[src/rtl/fifo_ctrl_pkg.sv]
// Shared definitions for the register-file FIFO controller: default geometry
// and the 3-bit state encodings used by the top and its next-state logic.
package fifo_ctrl_pkg;

  localparam int FIFO_DEPTH = 8;
  localparam int FIFO_AW    = 3;
  localparam int FIFO_CW    = 4;

  typedef logic [2:0] state_t;

  localparam state_t ST_INIT     = 3'b000;
  localparam state_t ST_NO_OP    = 3'b001;
  localparam state_t ST_WRITE    = 3'b010;
  localparam state_t ST_WR_ERROR = 3'b011;
  localparam state_t ST_READ     = 3'b100;
  localparam state_t ST_RD_ERROR = 3'b101;

  // Occupancy once the transfer owned by the current state has committed.
  function automatic logic [FIFO_CW-1:0] committed_count(
    input state_t             state,
    input logic [FIFO_CW-1:0] count
  );
    logic [FIFO_CW-1:0] result;
    result = count;
    if (state == ST_WRITE) begin
      result = count + FIFO_CW'(1);
    end else if (state == ST_READ) begin
      result = count - FIFO_CW'(1);
    end
    return result;
  endfunction

endpackage

[src/rtl/fifo_ctrl_ns.sv]
// Combinational next-state logic for fifo_ctrl. Full/empty are judged on the
// occupancy after the current state commits, so back-to-back transfers never overshoot.
module fifo_ctrl_ns
  import fifo_ctrl_pkg::*;
#(
  parameter int DEPTH = FIFO_DEPTH,
  parameter int CW    = FIFO_CW
) (
  input  state_t          state_i,
  input  logic            wr_en_i,
  input  logic            rd_en_i,
  input  logic [CW-1:0]   count_i,
  output state_t          state_d_o,
  output logic [CW-1:0]   count_d_o
);

  logic full_next;
  logic empty_next;

  always_comb begin
    count_d_o = count_i;
    case (state_i)
      ST_WRITE: count_d_o = count_i + CW'(1);
      ST_READ:  count_d_o = count_i - CW'(1);
      default:  count_d_o = count_i;
    endcase
  end

  assign full_next  = (count_d_o == CW'(DEPTH));
  assign empty_next = (count_d_o == '0);

  // Every state, INIT included, decodes the request pair the same way.
  always_comb begin
    state_d_o = ST_NO_OP;
    if (wr_en_i && !rd_en_i) begin
      state_d_o = full_next ? ST_WR_ERROR : ST_WRITE;
    end else if (rd_en_i && !wr_en_i) begin
      state_d_o = empty_next ? ST_RD_ERROR : ST_READ;
    end
  end

endmodule

[src/rtl/fifo_ctrl.sv]
// Control stage for an 8x32 register-file FIFO: drives bank write enables and
// the read-mux select, tracks head/tail/occupancy and reports handshake status.
module fifo_ctrl
  import fifo_ctrl_pkg::*;
#(
  parameter int DEPTH = FIFO_DEPTH,
  parameter int AW    = FIFO_AW,
  parameter int CW    = FIFO_CW
) (
  input  logic             clk,
  input  logic             reset_n,
  input  logic             wr_en,
  input  logic             rd_en,
  output logic [DEPTH-1:0] we_onehot,
  output logic [AW-1:0]    rd_sel,
  output logic             full,
  output logic             empty,
  output logic             wr_ack,
  output logic             wr_err,
  output logic             rd_ack,
  output logic             rd_err,
  output logic [CW-1:0]    data_count,
  output logic [2:0]       state_dbg
);

  // Handshake: a request sampled at edge N selects the state held during
  // cycle N..N+1; its ack/err and bank enable are valid for exactly that cycle,
  // and the transfer commits (pointer and count move) at edge N+1.

  state_t          state_q, state_d;
  logic [AW-1:0]   head_q, head_d;
  logic [AW-1:0]   tail_q, tail_d;
  logic [CW-1:0]   count_q, count_d;
  logic [CW-1:0]   count_commit;

  fifo_ctrl_ns #(
    .DEPTH (DEPTH),
    .CW    (CW)
  ) u_ns (
    .state_i   (state_q),
    .wr_en_i   (wr_en),
    .rd_en_i   (rd_en),
    .count_i   (count_q),
    .state_d_o (state_d),
    .count_d_o (count_commit)
  );

  always_comb begin
    head_d  = head_q;
    tail_d  = tail_q;
    count_d = count_commit;
    if (state_q == ST_WRITE) begin
      tail_d = tail_q + AW'(1);
    end
    if (state_q == ST_READ) begin
      head_d = head_q + AW'(1);
    end
  end

  always_ff @(posedge clk or negedge reset_n) begin
    if (!reset_n) begin
      state_q <= ST_INIT;
      head_q  <= '0;
      tail_q  <= '0;
      count_q <= '0;
    end else begin
      state_q <= state_d;
      head_q  <= head_d;
      tail_q  <= tail_d;
      count_q <= count_d;
    end
  end

  // Moore decode straight off the state register, so an async reset during
  // a WRITE cycle removes the bank enable without waiting for a clock.
  always_comb begin
    we_onehot = '0;
    if (state_q == ST_WRITE) begin
      we_onehot = {{(DEPTH-1){1'b0}}, 1'b1} << tail_q;
    end
  end

  assign rd_sel     = head_q;
  assign wr_ack     = (state_q == ST_WRITE);
  assign wr_err     = (state_q == ST_WR_ERROR);
  assign rd_ack     = (state_q == ST_READ);
  assign rd_err     = (state_q == ST_RD_ERROR);
  assign full       = (count_q == CW'(DEPTH));
  assign empty      = (count_q == '0);
  assign data_count = count_q;
  assign state_dbg  = state_q;

endmodule

[config.mk]
export PLATFORM = asap7
export DESIGN_NAME = fifo_ctrl
export DESIGN_NICKNAME = d
export VERILOG_FILES = /design/src/rtl/fifo_ctrl_pkg.sv /design/src/rtl/fifo_ctrl_ns.sv /design/src/rtl/fifo_ctrl.sv
export SDC_FILE = /design/constraint.sdc
export NUM_CORES = 1
export LEC_CHECK = 0
export ABC_AREA = 1
export BUFFER_PORTS_ARGS = -buffer_cell BUFx4_ASAP7_75t_R
export CAP_MARGIN = 20
export CORE_UTILIZATION = 52
export CORNER = TC
export CTS_CLUSTER_DIAMETER = 5
export CTS_CLUSTER_SIZE = 10
export DETAILED_ROUTE_END_ITERATION = 6
export PLACE_DENSITY = 0.89
export SLEW_MARGIN = 20
export SYNTH_ARGS = -nofsm -noshare
export SYNTH_HDL_FRONTEND = slang
export SYNTH_SLANG_ARGS = --single-unit
[constraint.sdc]
# times in ps, capacitances in fF
create_clock -name clk -period 369 [get_ports clk]
set_clock_uncertainty 10 [all_clocks]
set_input_delay 0 -clock clk [delete_from_list [all_inputs] [get_ports clk]]
set_output_delay 0 -clock clk [all_outputs]
set_load 1 [all_outputs]
==> results of run 1 <==
==> worst reg2reg max path: stages (launching register included) <==
cell and delay (ps):
DFFASRHQNx1_ASAP7_75t_R 74, INVx2_ASAP7_75t_R 24, NAND3x2_ASAP7_75t_R 29, INVx2_ASAP7_75t_R 20, FAx1_ASAP7_75t_R 33, INVx1_ASAP7_75t_R 25, OAI21x1_ASAP7_75t_R 16, INVx1_ASAP7_75t_R 13
OAI21x1_ASAP7_75t_R 18, NAND2x2_ASAP7_75t_R 13, NOR2x1_ASAP7_75t_R 19, AOI21x1_ASAP7_75t_R 16, NOR2x2_ASAP7_75t_R 12
==> final cells by class <==
class                           instances  share of cell area [%]
Inverter                               22                    6.32
Sequential cell                        13                    27.4
Timing Repair Buffer                   38                    19.9
Tie cell                               13                    3.16
Tap cell                               34                    5.51
Multi-Input combinational cell         55                    35.3
Clock buffer                            4                    2.35
==> cells in the mapped netlist <==
library cell	instances	area, sq um
XOR2x2_ASAP7_75t_R	9	1.44
FAx1_ASAP7_75t_R	1	0.204
NAND2x2_ASAP7_75t_R	2	0.292
BUFx4f_ASAP7_75t_R	1	0.117
INVx2_ASAP7_75t_R	3	0.175
DFFASRHQNx1_ASAP7_75t_R	13	4.93
AOI22x1_ASAP7_75t_R	1	0.146
INVx1_ASAP7_75t_R	17	0.744
NAND3x1_ASAP7_75t_R	1	0.160
NOR2x2_ASAP7_75t_R	2	0.292
NOR2x1_ASAP7_75t_R	13	1.14
AND2x2_ASAP7_75t_R	3	0.262
INVx6_ASAP7_75t_R	1	0.117
INVx5_ASAP7_75t_R	1	0.102
AOI21x1_ASAP7_75t_R	5	0.583
TIEHIx1_ASAP7_75t_R	1	0.0437
NAND3x2_ASAP7_75t_R	1	0.292
AND3x1_ASAP7_75t_R	8	0.700
OAI21x1_ASAP7_75t_R	2	0.233
NAND2x1_ASAP7_75t_R	7	0.612
==> routing by layer <==
metal	wire (um)	vias up	track usage (%)
M3	127	49	13.8
M5	15	0	4.29
M1	-	361	-
M6	0	0	0
M2	77	463	12.0
M7	0	-	0
M4	19	16	2.23
==> power groups by stage <==
stage / sequential [mW] / clock, mW / combinational [mW]
after floorplan: 0.0831 / 0 / 0.0929
after global placement: 0.0850 / 0 / 0.127
after detailed placement: 0.0857 / 0 / 0.129
after CTS: 0.0845 / 0.0334 / 0.132
after global routing: 0.0860 / 0.0346 / 0.137
final: 0.0848 / 0.0335 / 0.131
==> sequential cells by signal, indices dropped and copies added (netlist names) <==
signal / cells
tail_q: 3
state_dbg: 3
data_count: 4
rd_sel: 3
==> placed cells by master (no fill, tap or decap) <==
cell type	Yosys	final
XOR2x2_ASAP7_75t_R	9	9
NAND3x2_ASAP7_75t_R	1	1
FAx1_ASAP7_75t_R	1	1
INVx1_ASAP7_75t_R	17	17
BUFx10_ASAP7_75t_R	0	1
INVx6_ASAP7_75t_R	1	1
INVx2_ASAP7_75t_R	3	3
DFFASRHQNx1_ASAP7_75t_R	13	13
INVx5_ASAP7_75t_R	1	1
NAND3x1_ASAP7_75t_R	1	1
OAI21x1_ASAP7_75t_R	2	2
AND3x1_ASAP7_75t_R	8	8
AND2x2_ASAP7_75t_R	3	3
NAND2x2_ASAP7_75t_R	2	2
NAND2x1_ASAP7_75t_R	7	7
NOR2x1_ASAP7_75t_R	13	13
AOI22x1_ASAP7_75t_R	1	1
AOI21x1_ASAP7_75t_R	5	5
TIEHIx1_ASAP7_75t_R	1	13
BUFx2_ASAP7_75t_R	0	12
NOR2x2_ASAP7_75t_R	2	2
BUFx4_ASAP7_75t_R	0	27
BUFx3_ASAP7_75t_R	0	2
==> cell families (layout without fill, tap and decap cells) <==
family	Yosys count	count (layout)	synth area share [%]
AND/OR/NAND/NOR	37	37	29.8
AO/OA/AOI/OAI	8	8	7.65
adder cells (fa/ha/maj)	1	1	1.62
other	1	13	0.348
flip-flops	13	13	39.2
buffers and inverters	23	64	9.97
XOR/XNOR	9	9	11.5
==> path summary, 6_finish.rpt <==
check,startpoint,end,cells after the start
max,state_dbg[2],state_dbg[0],12
min,wr_en,state_dbg[2],5
max reg2reg,state_dbg[2],state_dbg[0],12
min reg2reg,rd_sel[2],rd_sel[2],1
max in group asynchronous,reset_n,data_count[2],5
min in group asynchronous,reset_n,state_dbg[2],5
==> summary.md, run 1 <==
| Metric | Value |
|---|---|
| Number of hold violations in the final report | 0 |
| Number of buffers created by CTS | 3 |
| Cell Int Power | 150 uW |
| Required @ worst endpoint | 384 ps |
| Final Routed Wirelength | 239 um |
| Antenna Cells | 0 |
| Area occupied by multi-input gates | 6.36 sq um |
| Leakage power | 14.0 nW |
| Ports | 28 |
| Post-Route Utilization | 80.7% |
| Resized Gates After CTS | 0 |
| TritonRoute pass-1 iters | 4 |
| Buf/Inv on CP | 4 |
| Total DRC errors in the routed layout | 0 |
| Slack of the critical path | 30.7 ps |
| Path type of the worst min-delay path | in2reg |
| Syn. warnings | 1 |
| Combinational cell fraction of total power | 52.6% |
| Max Cap Violations | 0 |
| Portion of total power attributed to sequential cells | 34.0% |
| Non-filler cells in the finished layout | 179 |
| CTS tree | built |
| Final worst-path cycle share | 91.7% |
| Via-to-Cell Ratio | 4.97 |
| Effective utilization at floorplan | 56.4% |
| Hold-fix buffers, CTS | 9 |
| Placed cell count | 166 |
| Worst Max-Slew Pin Slew | 64.0 ps |
| Post-synthesis cell type count | 20 |
| Category of the most critical setup path | reg2reg |
| Clk pwr share | 13.4% |
| Die span in x | 6.92 um |
| Max IR drop VDD | 6310 uV |
| Endpoint kind of the worst setup timing path | register |
| Post-route antenna net violation count | 0 |
| Top Family by Delay on Critical Path | buffers and inverters |
| Power consumption | 250 uW |
| Cells after Synth | 92 |
| Die area | 47.9 sq um |
| Syn avg cell area | 0.137 sq um |
| Tot GR Track Use | 6.60% |
| Clock buffer depth | 2 |
| Total of fill cells in the finished design | 119 |
| Maximum fanout encountered on the critical timing path | 5 |
| Area of the core | 22.3 sq um |
| CTS root buf | BUFx2_ASAP7_75t_R |
| Power spent charging and discharging nets | 99.6 uW |
| Cell with the biggest individual delay on the critical path | DFFASRHQNx1_ASAP7_75t_R |
| Cell area after technology mapping | 12.6 sq um |
| Slew Viols, Final | 0 |
| Sort of element at the start of the critical path | register |
| Count of standard-cell rows | 17 |
| Crit path time final | 338 ps |
| Worst setup slack for register-to-register paths | 31 ps |
| Unrepaired setup endpoints after global routing | no |
| Combined flip-flop and latch cell area | 4.93 sq um |
| HPWL after detailed placement | 186 um |
| Seq cells post-synth | 13 |
| Drt wl/cell | 1.34 um |
| Post-CTS Setup Bufs | 0 |
| Largest net degree at the start of global routing | 14 |
| Cells along the critical path | INVx2, NAND3x2, INVx2, FAx1, INVx1, OAI21x1, INVx1, OAI21x1, NAND2x2, NOR2x1, AOI21x1, NOR2x2 |
| Total congestion overflow after global routing | 0 |
| Share of synthesized area occupied by flip-flops and latches | 39.2% |
| Worst setup timing slack at the placement stage | 36.8 ps |
| Highest Clock Rate | 2.96 GHz |
| Clock edge transition at the registers on the reported setup and hold paths | 26 ps |
| Number of nets in the layout | 151 |
| Status | finished, final reports clean |
| Power density relative to cell area | 13900 nW/um^2 |
| Latest clock arrival within the worst-skew pair | 42 ps |
| Die height | 6.92 um |
| Number of global-route vias before repair | 919 |
| IO buf count | 27 |
| First-pass GRT wire length | 397 um |
| Crit-path max cell delay | 74 ps |
| Number of sinks handled by clock tree synthesis | 13 |
| Setup_tns | 0 ps |
| Standard cell area after detailed placement | 16.9 sq um |
| Total number of H-tree levels | 1 |
| Crit path arrival time | 353 ps |
| Net switching share of the total power | 39.9% |
| Final Hold Slack | 10.6 ps |
| Via total after detailed routing | 889 |
| Number of setup violations in the final report | 0 |
| Worst relative slew slack | 80.0% |
| Final design area excluding fillers | 18.0 sq um |
| Gp weighted congestion | 0.517 |
| DR iter-0 viols | 2 |
| Share of post-route cells with drive strength above 1 | 44.1% |
| Synth-to-layout area growth | 43.0% |
No activity file was read; power rests on OpenSTA's default activity.
==> inputs of run 2 (changes only) <==
Settings changed: REMOVE_ABC_BUFFERS set to 1.
==> summary.md, run 2 (synthesized netlist as in run 1, its figures left out) <==
| Metric | Value |
|---|---|
| Status | finished, final reports clean |
| Post-CTS Setup Bufs | 0 |
| Share of post-route cells with drive strength above 1 | 44.1% |
| Slew Viols, Final | 0 |
| Count of standard-cell rows | 17 |
| First-pass GRT wire length | 377 um |
| TritonRoute pass-1 iters | 2 |
| Total congestion overflow after global routing | 0 |
| CTS tree | built |
| Max IR drop VDD | 5520 uV |
| Worst setup slack for register-to-register paths | 28 ps |
| Unrepaired setup endpoints after global routing | no |
| Worst r2r src | state_dbg[2] |
| Number of buffers created by CTS | 3 |
| Worst min-delay path startpoint | wr_en |
| Highest Clock Rate | 2.94 GHz |
| Number of flip-flops in the largest register | 4 |
| Max Cap Violations | 0 |
| DR iter-0 viols | 9 |
| Setup_tns | 0 ps |
| Number of global-route vias before repair | 881 |
| Number of sinks handled by clock tree synthesis | 13 |
| Top Family by Delay on Critical Path | buffers and inverters |
| Resized Gates After CTS | 0 |
| Worst relative slew slack | 80.4% |
| Drt wl/cell | 1.25 um |
| Maximum fanout encountered on the critical timing path | 5 |
| Worst setup timing slack at the placement stage | 33.4 ps |
| Cell with the biggest individual delay on the critical path | DFFASRHQNx1_ASAP7_75t_R |
| Power density relative to cell area | 13800 nW/um^2 |
| Number of hold violations in the final report | 0 |
| Latest clock arrival within the worst-skew pair | 42 ps |
| Number of nets in the layout | 151 |
| Worst Max-Slew Pin Slew | 62.7 ps |
| Hold Path Cell Cnt | 5 |
| Category of the most critical setup path | reg2reg |
| CTS root buf | BUFx2_ASAP7_75t_R |
| Depth of the worst register-to-register path | 12 |
| Clock edge transition at the registers on the reported setup and hold paths | 25 ps |
| Sort of element at the start of the critical path | register |
| Crit path time final | 341 ps |
| Via-to-Cell Ratio | 5.04 |
| Ports | 28 |
| Crit path arrival time | 356 ps |
| Cells along the critical path | INVx2, NAND3x2, INVx2, FAx1, INVx1, OAI21x1, INVx1, OAI21x1, NAND2x2, NOR2x1, AOI21x1, NOR2x2 |
| Buf/Inv on CP | 4 |
| Total DRC errors in the routed layout | 0 |
| Final Routed Wirelength | 223 um |
| Area of the core | 22.3 sq um |
| Final worst-path cycle share | 92.3% |
| Antenna Cells | 0 |
| Post-route antenna net violation count | 0 |
| WHS Endpoint | state_dbg[2] |
| Slack of the critical path | 28.5 ps |
| Largest net degree at the start of global routing | 14 |
| IO buf count | 27 |
| Hold-fix buffers, CTS | 9 |
| HPWL after detailed placement | 188 um |
| Path type of the worst min-delay path | in2reg |
| Die area | 47.9 sq um |
| R2r endpoint | state_dbg[0] |
| Die span in x | 6.92 um |
| Number of setup violations in the final report | 0 |
| Gp weighted congestion | 0.493 |
| Synth-to-layout area growth | 43.0% |
| Required @ worst endpoint | 384 ps |
| Crit-path max cell delay | 74 ps |
| Via total after detailed routing | 903 |
| Most frequent cells in the layout | BUFx4_ASAP7_75t_R (27), INVx1_ASAP7_75t_R (17), NOR2x1_ASAP7_75t_R (13), DFFASRHQNx1_ASAP7_75t_R (13), TIEHIx1_ASAP7_75t_R (13) |
| Clock buffer depth | 2 |
| Total number of H-tree levels | 1 |
| Die height | 6.92 um |
| Endpoint kind of the worst setup timing path | register |
| Leakage power | 14.0 nW |
| Commonest non-fill, non-tap cell in the layout | BUFx4_ASAP7_75t_R |
| Tot GR Track Use | 5.93% |
| Effective utilization at floorplan | 56.4% |
==> run 2: power by group <==
part	switching, mW	internal [mW]	leakage (nW)
combinational	0.0641	0.0665	11.3
sequential	0.0203	0.0640	2.24
clock	0.0139	0.0196	0.512
total	0.0984	0.150	14.0
==> run 2: layout make-up <==
| class | count | area [sq um] |
|---|---|---|
| tap | 34 | 0.991 |
| tie | 13 | 0.569 |
| timing repair buffer | 38 | 3.59 |
| clock buffer | 4 | 0.423 |
| inverter | 22 | 1.14 |
| multi-input combinational | 55 | 6.36 |
| sequential | 13 | 4.93 |
| fill | 123 | 4.32 |
==> run 2: worst min-delay path: stages <==
cell and delay (ps):
BUFx2_ASAP7_75t_R 14, BUFx4_ASAP7_75t_R 21, BUFx2_ASAP7_75t_R 16, INVx1_ASAP7_75t_R 8
AND2x2_ASAP7_75t_R 20
==> run 2: through the flow <==
step,cells,total power [mW],util (%),area [sq um],hold slack (ps)
floorplan,103,0.175,-,13.0,-31.2
global placement,166,0.212,75.8,16.9,-4.85
detailed placement,166,0.215,75.8,16.9,-4.71
CTS,179,0.250,80.7,18.0,8.07
global route,179,0.257,80.7,18.0,9.35
finish,179,0.248,80.7,18.0,11.3
==> run 2: worst max path at each step <==
| stage | startpoint | cells past startpoint | slack, ps | endpoint |
|---|---|---|---|---|
| global route | state_dbg[2] | 12 | 13 | state_dbg[0] |
| finish | state_dbg[2] | 12 | 28 | state_dbg[0] |
| detailed placement | state_dbg[2] | 12 | 33 | state_dbg[0] |
| global placement | state_dbg[2] | 12 | 43 | state_dbg[0] |
| floorplan | state_dbg[0] | 11 | 19 | state_dbg[0] |
| CTS | state_dbg[2] | 12 | 28 | state_dbg[0] |
==> run 2: layer usage <==
layer	GRT usage [%]	part of all wire, %	vias to the layer above	wire length (um)
M1	-	-	361	-
M2	12.5	35	474	79
M3	12.2	52	56	117
M4	1.72	7.6	12	17
M5	2.54	4.0	0	9
M6	0	0	0	0
M7	0	0	-	0
==> inputs of run 3 (changes only) <==
Settings changed: CAP_MARGIN 20 to not set, PLACE_DENSITY 0.89 to 0.8.
==> summary.md, run 3 (synthesized netlist as in run 1, its figures left out) <==
| Metric | Value |
|---|---|
| DR iter-0 viols | 5 |
| Sort of element at the start of the critical path | register |
| Endpoint kind of the worst setup timing path | register |
| CTS tree | built |
| Combinational cell fraction of total power | 54.5% |
| Most frequent cells in the layout | BUFx4_ASAP7_75t_R (27), INVx1_ASAP7_75t_R (17) |
| Category of the most critical setup path | reg2reg |
| Cell Int Power | 142 uW |
| Post-Route Utilization | 80.1% |
| Antenna Cells | 0 |
| Share of post-route cells with drive strength above 1 | 44.1% |
| Total of fill cells in the finished design | 128 |
| Area occupied by multi-input gates | 6.36 sq um |
| Worst min-delay path startpoint | wr_en |
| Total congestion overflow after global routing | 0 |
| IO buf count | 27 |
| Portion of total power attributed to sequential cells | 35.3% |
| Power consumption | 240 uW |
| Total DRC errors in the routed layout | 0 |
| Worst relative slew slack | 79.5% |
| Depth of the worst register-to-register path | 12 |
| Total number of H-tree levels | 1 |
| Effective utilization at floorplan | 56.4% |
| Gp weighted congestion | 0.506 |
| Leakage power | 13.8 nW |
| R2r endpoint | state_dbg[0] |
| Tot GR Track Use | 6.36% |
| Path type of the worst min-delay path | in2reg |
| Unrepaired setup endpoints after global routing | no |
| Worst r2r src | state_dbg[2] |
| Number of flip-flops in the largest register | 4 |
| Clock buffer depth | 2 |
| Standard cell area after detailed placement | 16.9 sq um |
| Setup_tns | 0 ps |
| Required @ worst endpoint | 385 ps |
| Post-CTS Setup Bufs | 0 |
| Area of the core | 22.3 sq um |
| Highest Clock Rate | 2.99 GHz |
| Maximum fanout encountered on the critical timing path | 5 |
| Via-to-Cell Ratio | 5.12 |
| HPWL after detailed placement | 193 um |
| Hold Path Cell Cnt | 5 |
| Number of hold violations in the final report | 0 |
| Max IR drop VDD | 6170 uV |
| Net switching share of the total power | 41.0% |
| Buf/Inv on CP | 4 |
| Worst Max-Slew Pin Slew | 65.7 ps |
| Power spent charging and discharging nets | 98.4 uW |
| Crit path time final | 334 ps |
| Largest net degree at the start of global routing | 14 |
| Number of buffers created by CTS | 3 |
| Latest clock arrival within the worst-skew pair | 42 ps |
| Die height | 6.92 um |
| Number of sinks handled by clock tree synthesis | 13 |
| Crit path arrival time | 350 ps |
| CTS root buf | BUFx2_ASAP7_75t_R |
| Slack of the critical path | 34.9 ps |
| Die span in x | 6.92 um |
| First-pass GRT wire length | 388 um |
| WHS Endpoint | state_dbg[2] |
| Ports | 28 |
| Power density relative to cell area | 13400 nW/um^2 |
| Post-route antenna net violation count | 0 |
| Top Family by Delay on Critical Path | buffers and inverters |
| Commonest non-fill, non-tap cell in the layout | BUFx4_ASAP7_75t_R |
| TritonRoute pass-1 iters | 2 |
| Final design area excluding fillers | 17.9 sq um |
| Crit-path max cell delay | 73 ps |
| Synth-to-layout area growth | 41.9% |
| Final Routed Wirelength | 238 um |
| Die area | 47.9 sq um |
| Max Cap Violations | 0 |
| Cells along the critical path | INVx2, NAND3x2, INVx2, FAx1, INVx1, OAI21x1, INVx1, OAI21x1, NAND2x2, NOR2x1, AOI21x1, NOR2x2 |
| Cell with the biggest individual delay on the critical path | DFFASRHQNx1_ASAP7_75t_R |
| Final worst-path cycle share | 90.5% |
| Slew Viols, Final | 0 |
| Worst setup timing slack at the placement stage | 37.7 ps |
| Resized Gates After CTS | 0 |
| Combined flip-flop and latch cell area | 4.93 sq um |
| Number of nets in the layout | 151 |
| Number of setup violations in the final report | 0 |
| Number of global-route vias before repair | 905 |
| Count of standard-cell rows | 17 |
| Clk pwr share | 10.2% |
| Drt wl/cell | 1.33 um |
| Status | finished, final reports clean |
| Worst setup slack for register-to-register paths | 35 ps |
| Clock edge transition at the registers on the reported setup and hold paths | 23 ps |
| Via total after detailed routing | 917 |
==> run 3: changes by cell type in the layout (fill, tap and decap cells not counted) <==
cell                previous run  this run
BUFx10_ASAP7_75t_R             1         0
BUFx2_ASAP7_75t_R             12        13
==> run 3: worst min-delay path, cell delays in order <==
cell and delay [ps]:
BUFx2_ASAP7_75t_R 13, BUFx4_ASAP7_75t_R 21, BUFx2_ASAP7_75t_R 16, INVx1_ASAP7_75t_R 8
AND2x2_ASAP7_75t_R 20
==> run 3: metal layers <==
metal / vias up / GRT usage, % / wire length, um
M1: 360 / - / -
M2: 486 / 11.5 / 80
M3: 51 / 13.7 / 127
M4: 20 / 2.32 / 16
M5: 0 / 3.50 / 13
M6: 0 / 0 / 0
M7: - / 0 / 0
==> run 3: how the worst max path moves through the flow <==
stage	start	end	slack, ps	cells after the start
after global placement	state_dbg[2]	state_dbg[0]	44	12
after global routing	state_dbg[2]	state_dbg[0]	20	12
after floorplan	state_dbg[0]	state_dbg[0]	19	11
after detailed placement	state_dbg[2]	state_dbg[0]	38	12
after CTS	state_dbg[2]	state_dbg[0]	34	12
final	state_dbg[2]	state_dbg[0]	35	12
==> run 3: per-stage QoR <==
step	hold WS (ps)	cells
after floorplan	-31.2	103
after global placement	-4.84	166
after detailed placement	-4.46	166
after CTS	0.115	178
final	11.5	179
after global routing	9.40	179
==> run 3: power by group through the flow <==
| stage | sequential (mW) | clock [mW] | combinational (mW) |
|---|---|---|---|
| after CTS | 0.0848 | 0.0245 | 0.132 |
| after floorplan | 0.0860 | 0 | 0.0886 |
| final | 0.0848 | 0.0244 | 0.131 |
| after detailed placement | 0.0859 | 0 | 0.130 |
| after global placement | 0.0853 | 0 | 0.127 |
| after global routing | 0.0862 | 0.0260 | 0.137 |
==> run 3: what timing repair did <==
item	in CTS	in global routing
endpoints found under the hold margin	16	5
hold buffers	8	1
setup endpoints to repair	0	0
==> run 3: cell type report <==
cell class,count,area share [%]
flip-flops and latches,13,27.6
multi-input cells,55,35.6
inverters,22,6.37
tie cells,13,3.18
clock buffers,4,1.63
repair buffers,38,20.1
well taps,34,5.55
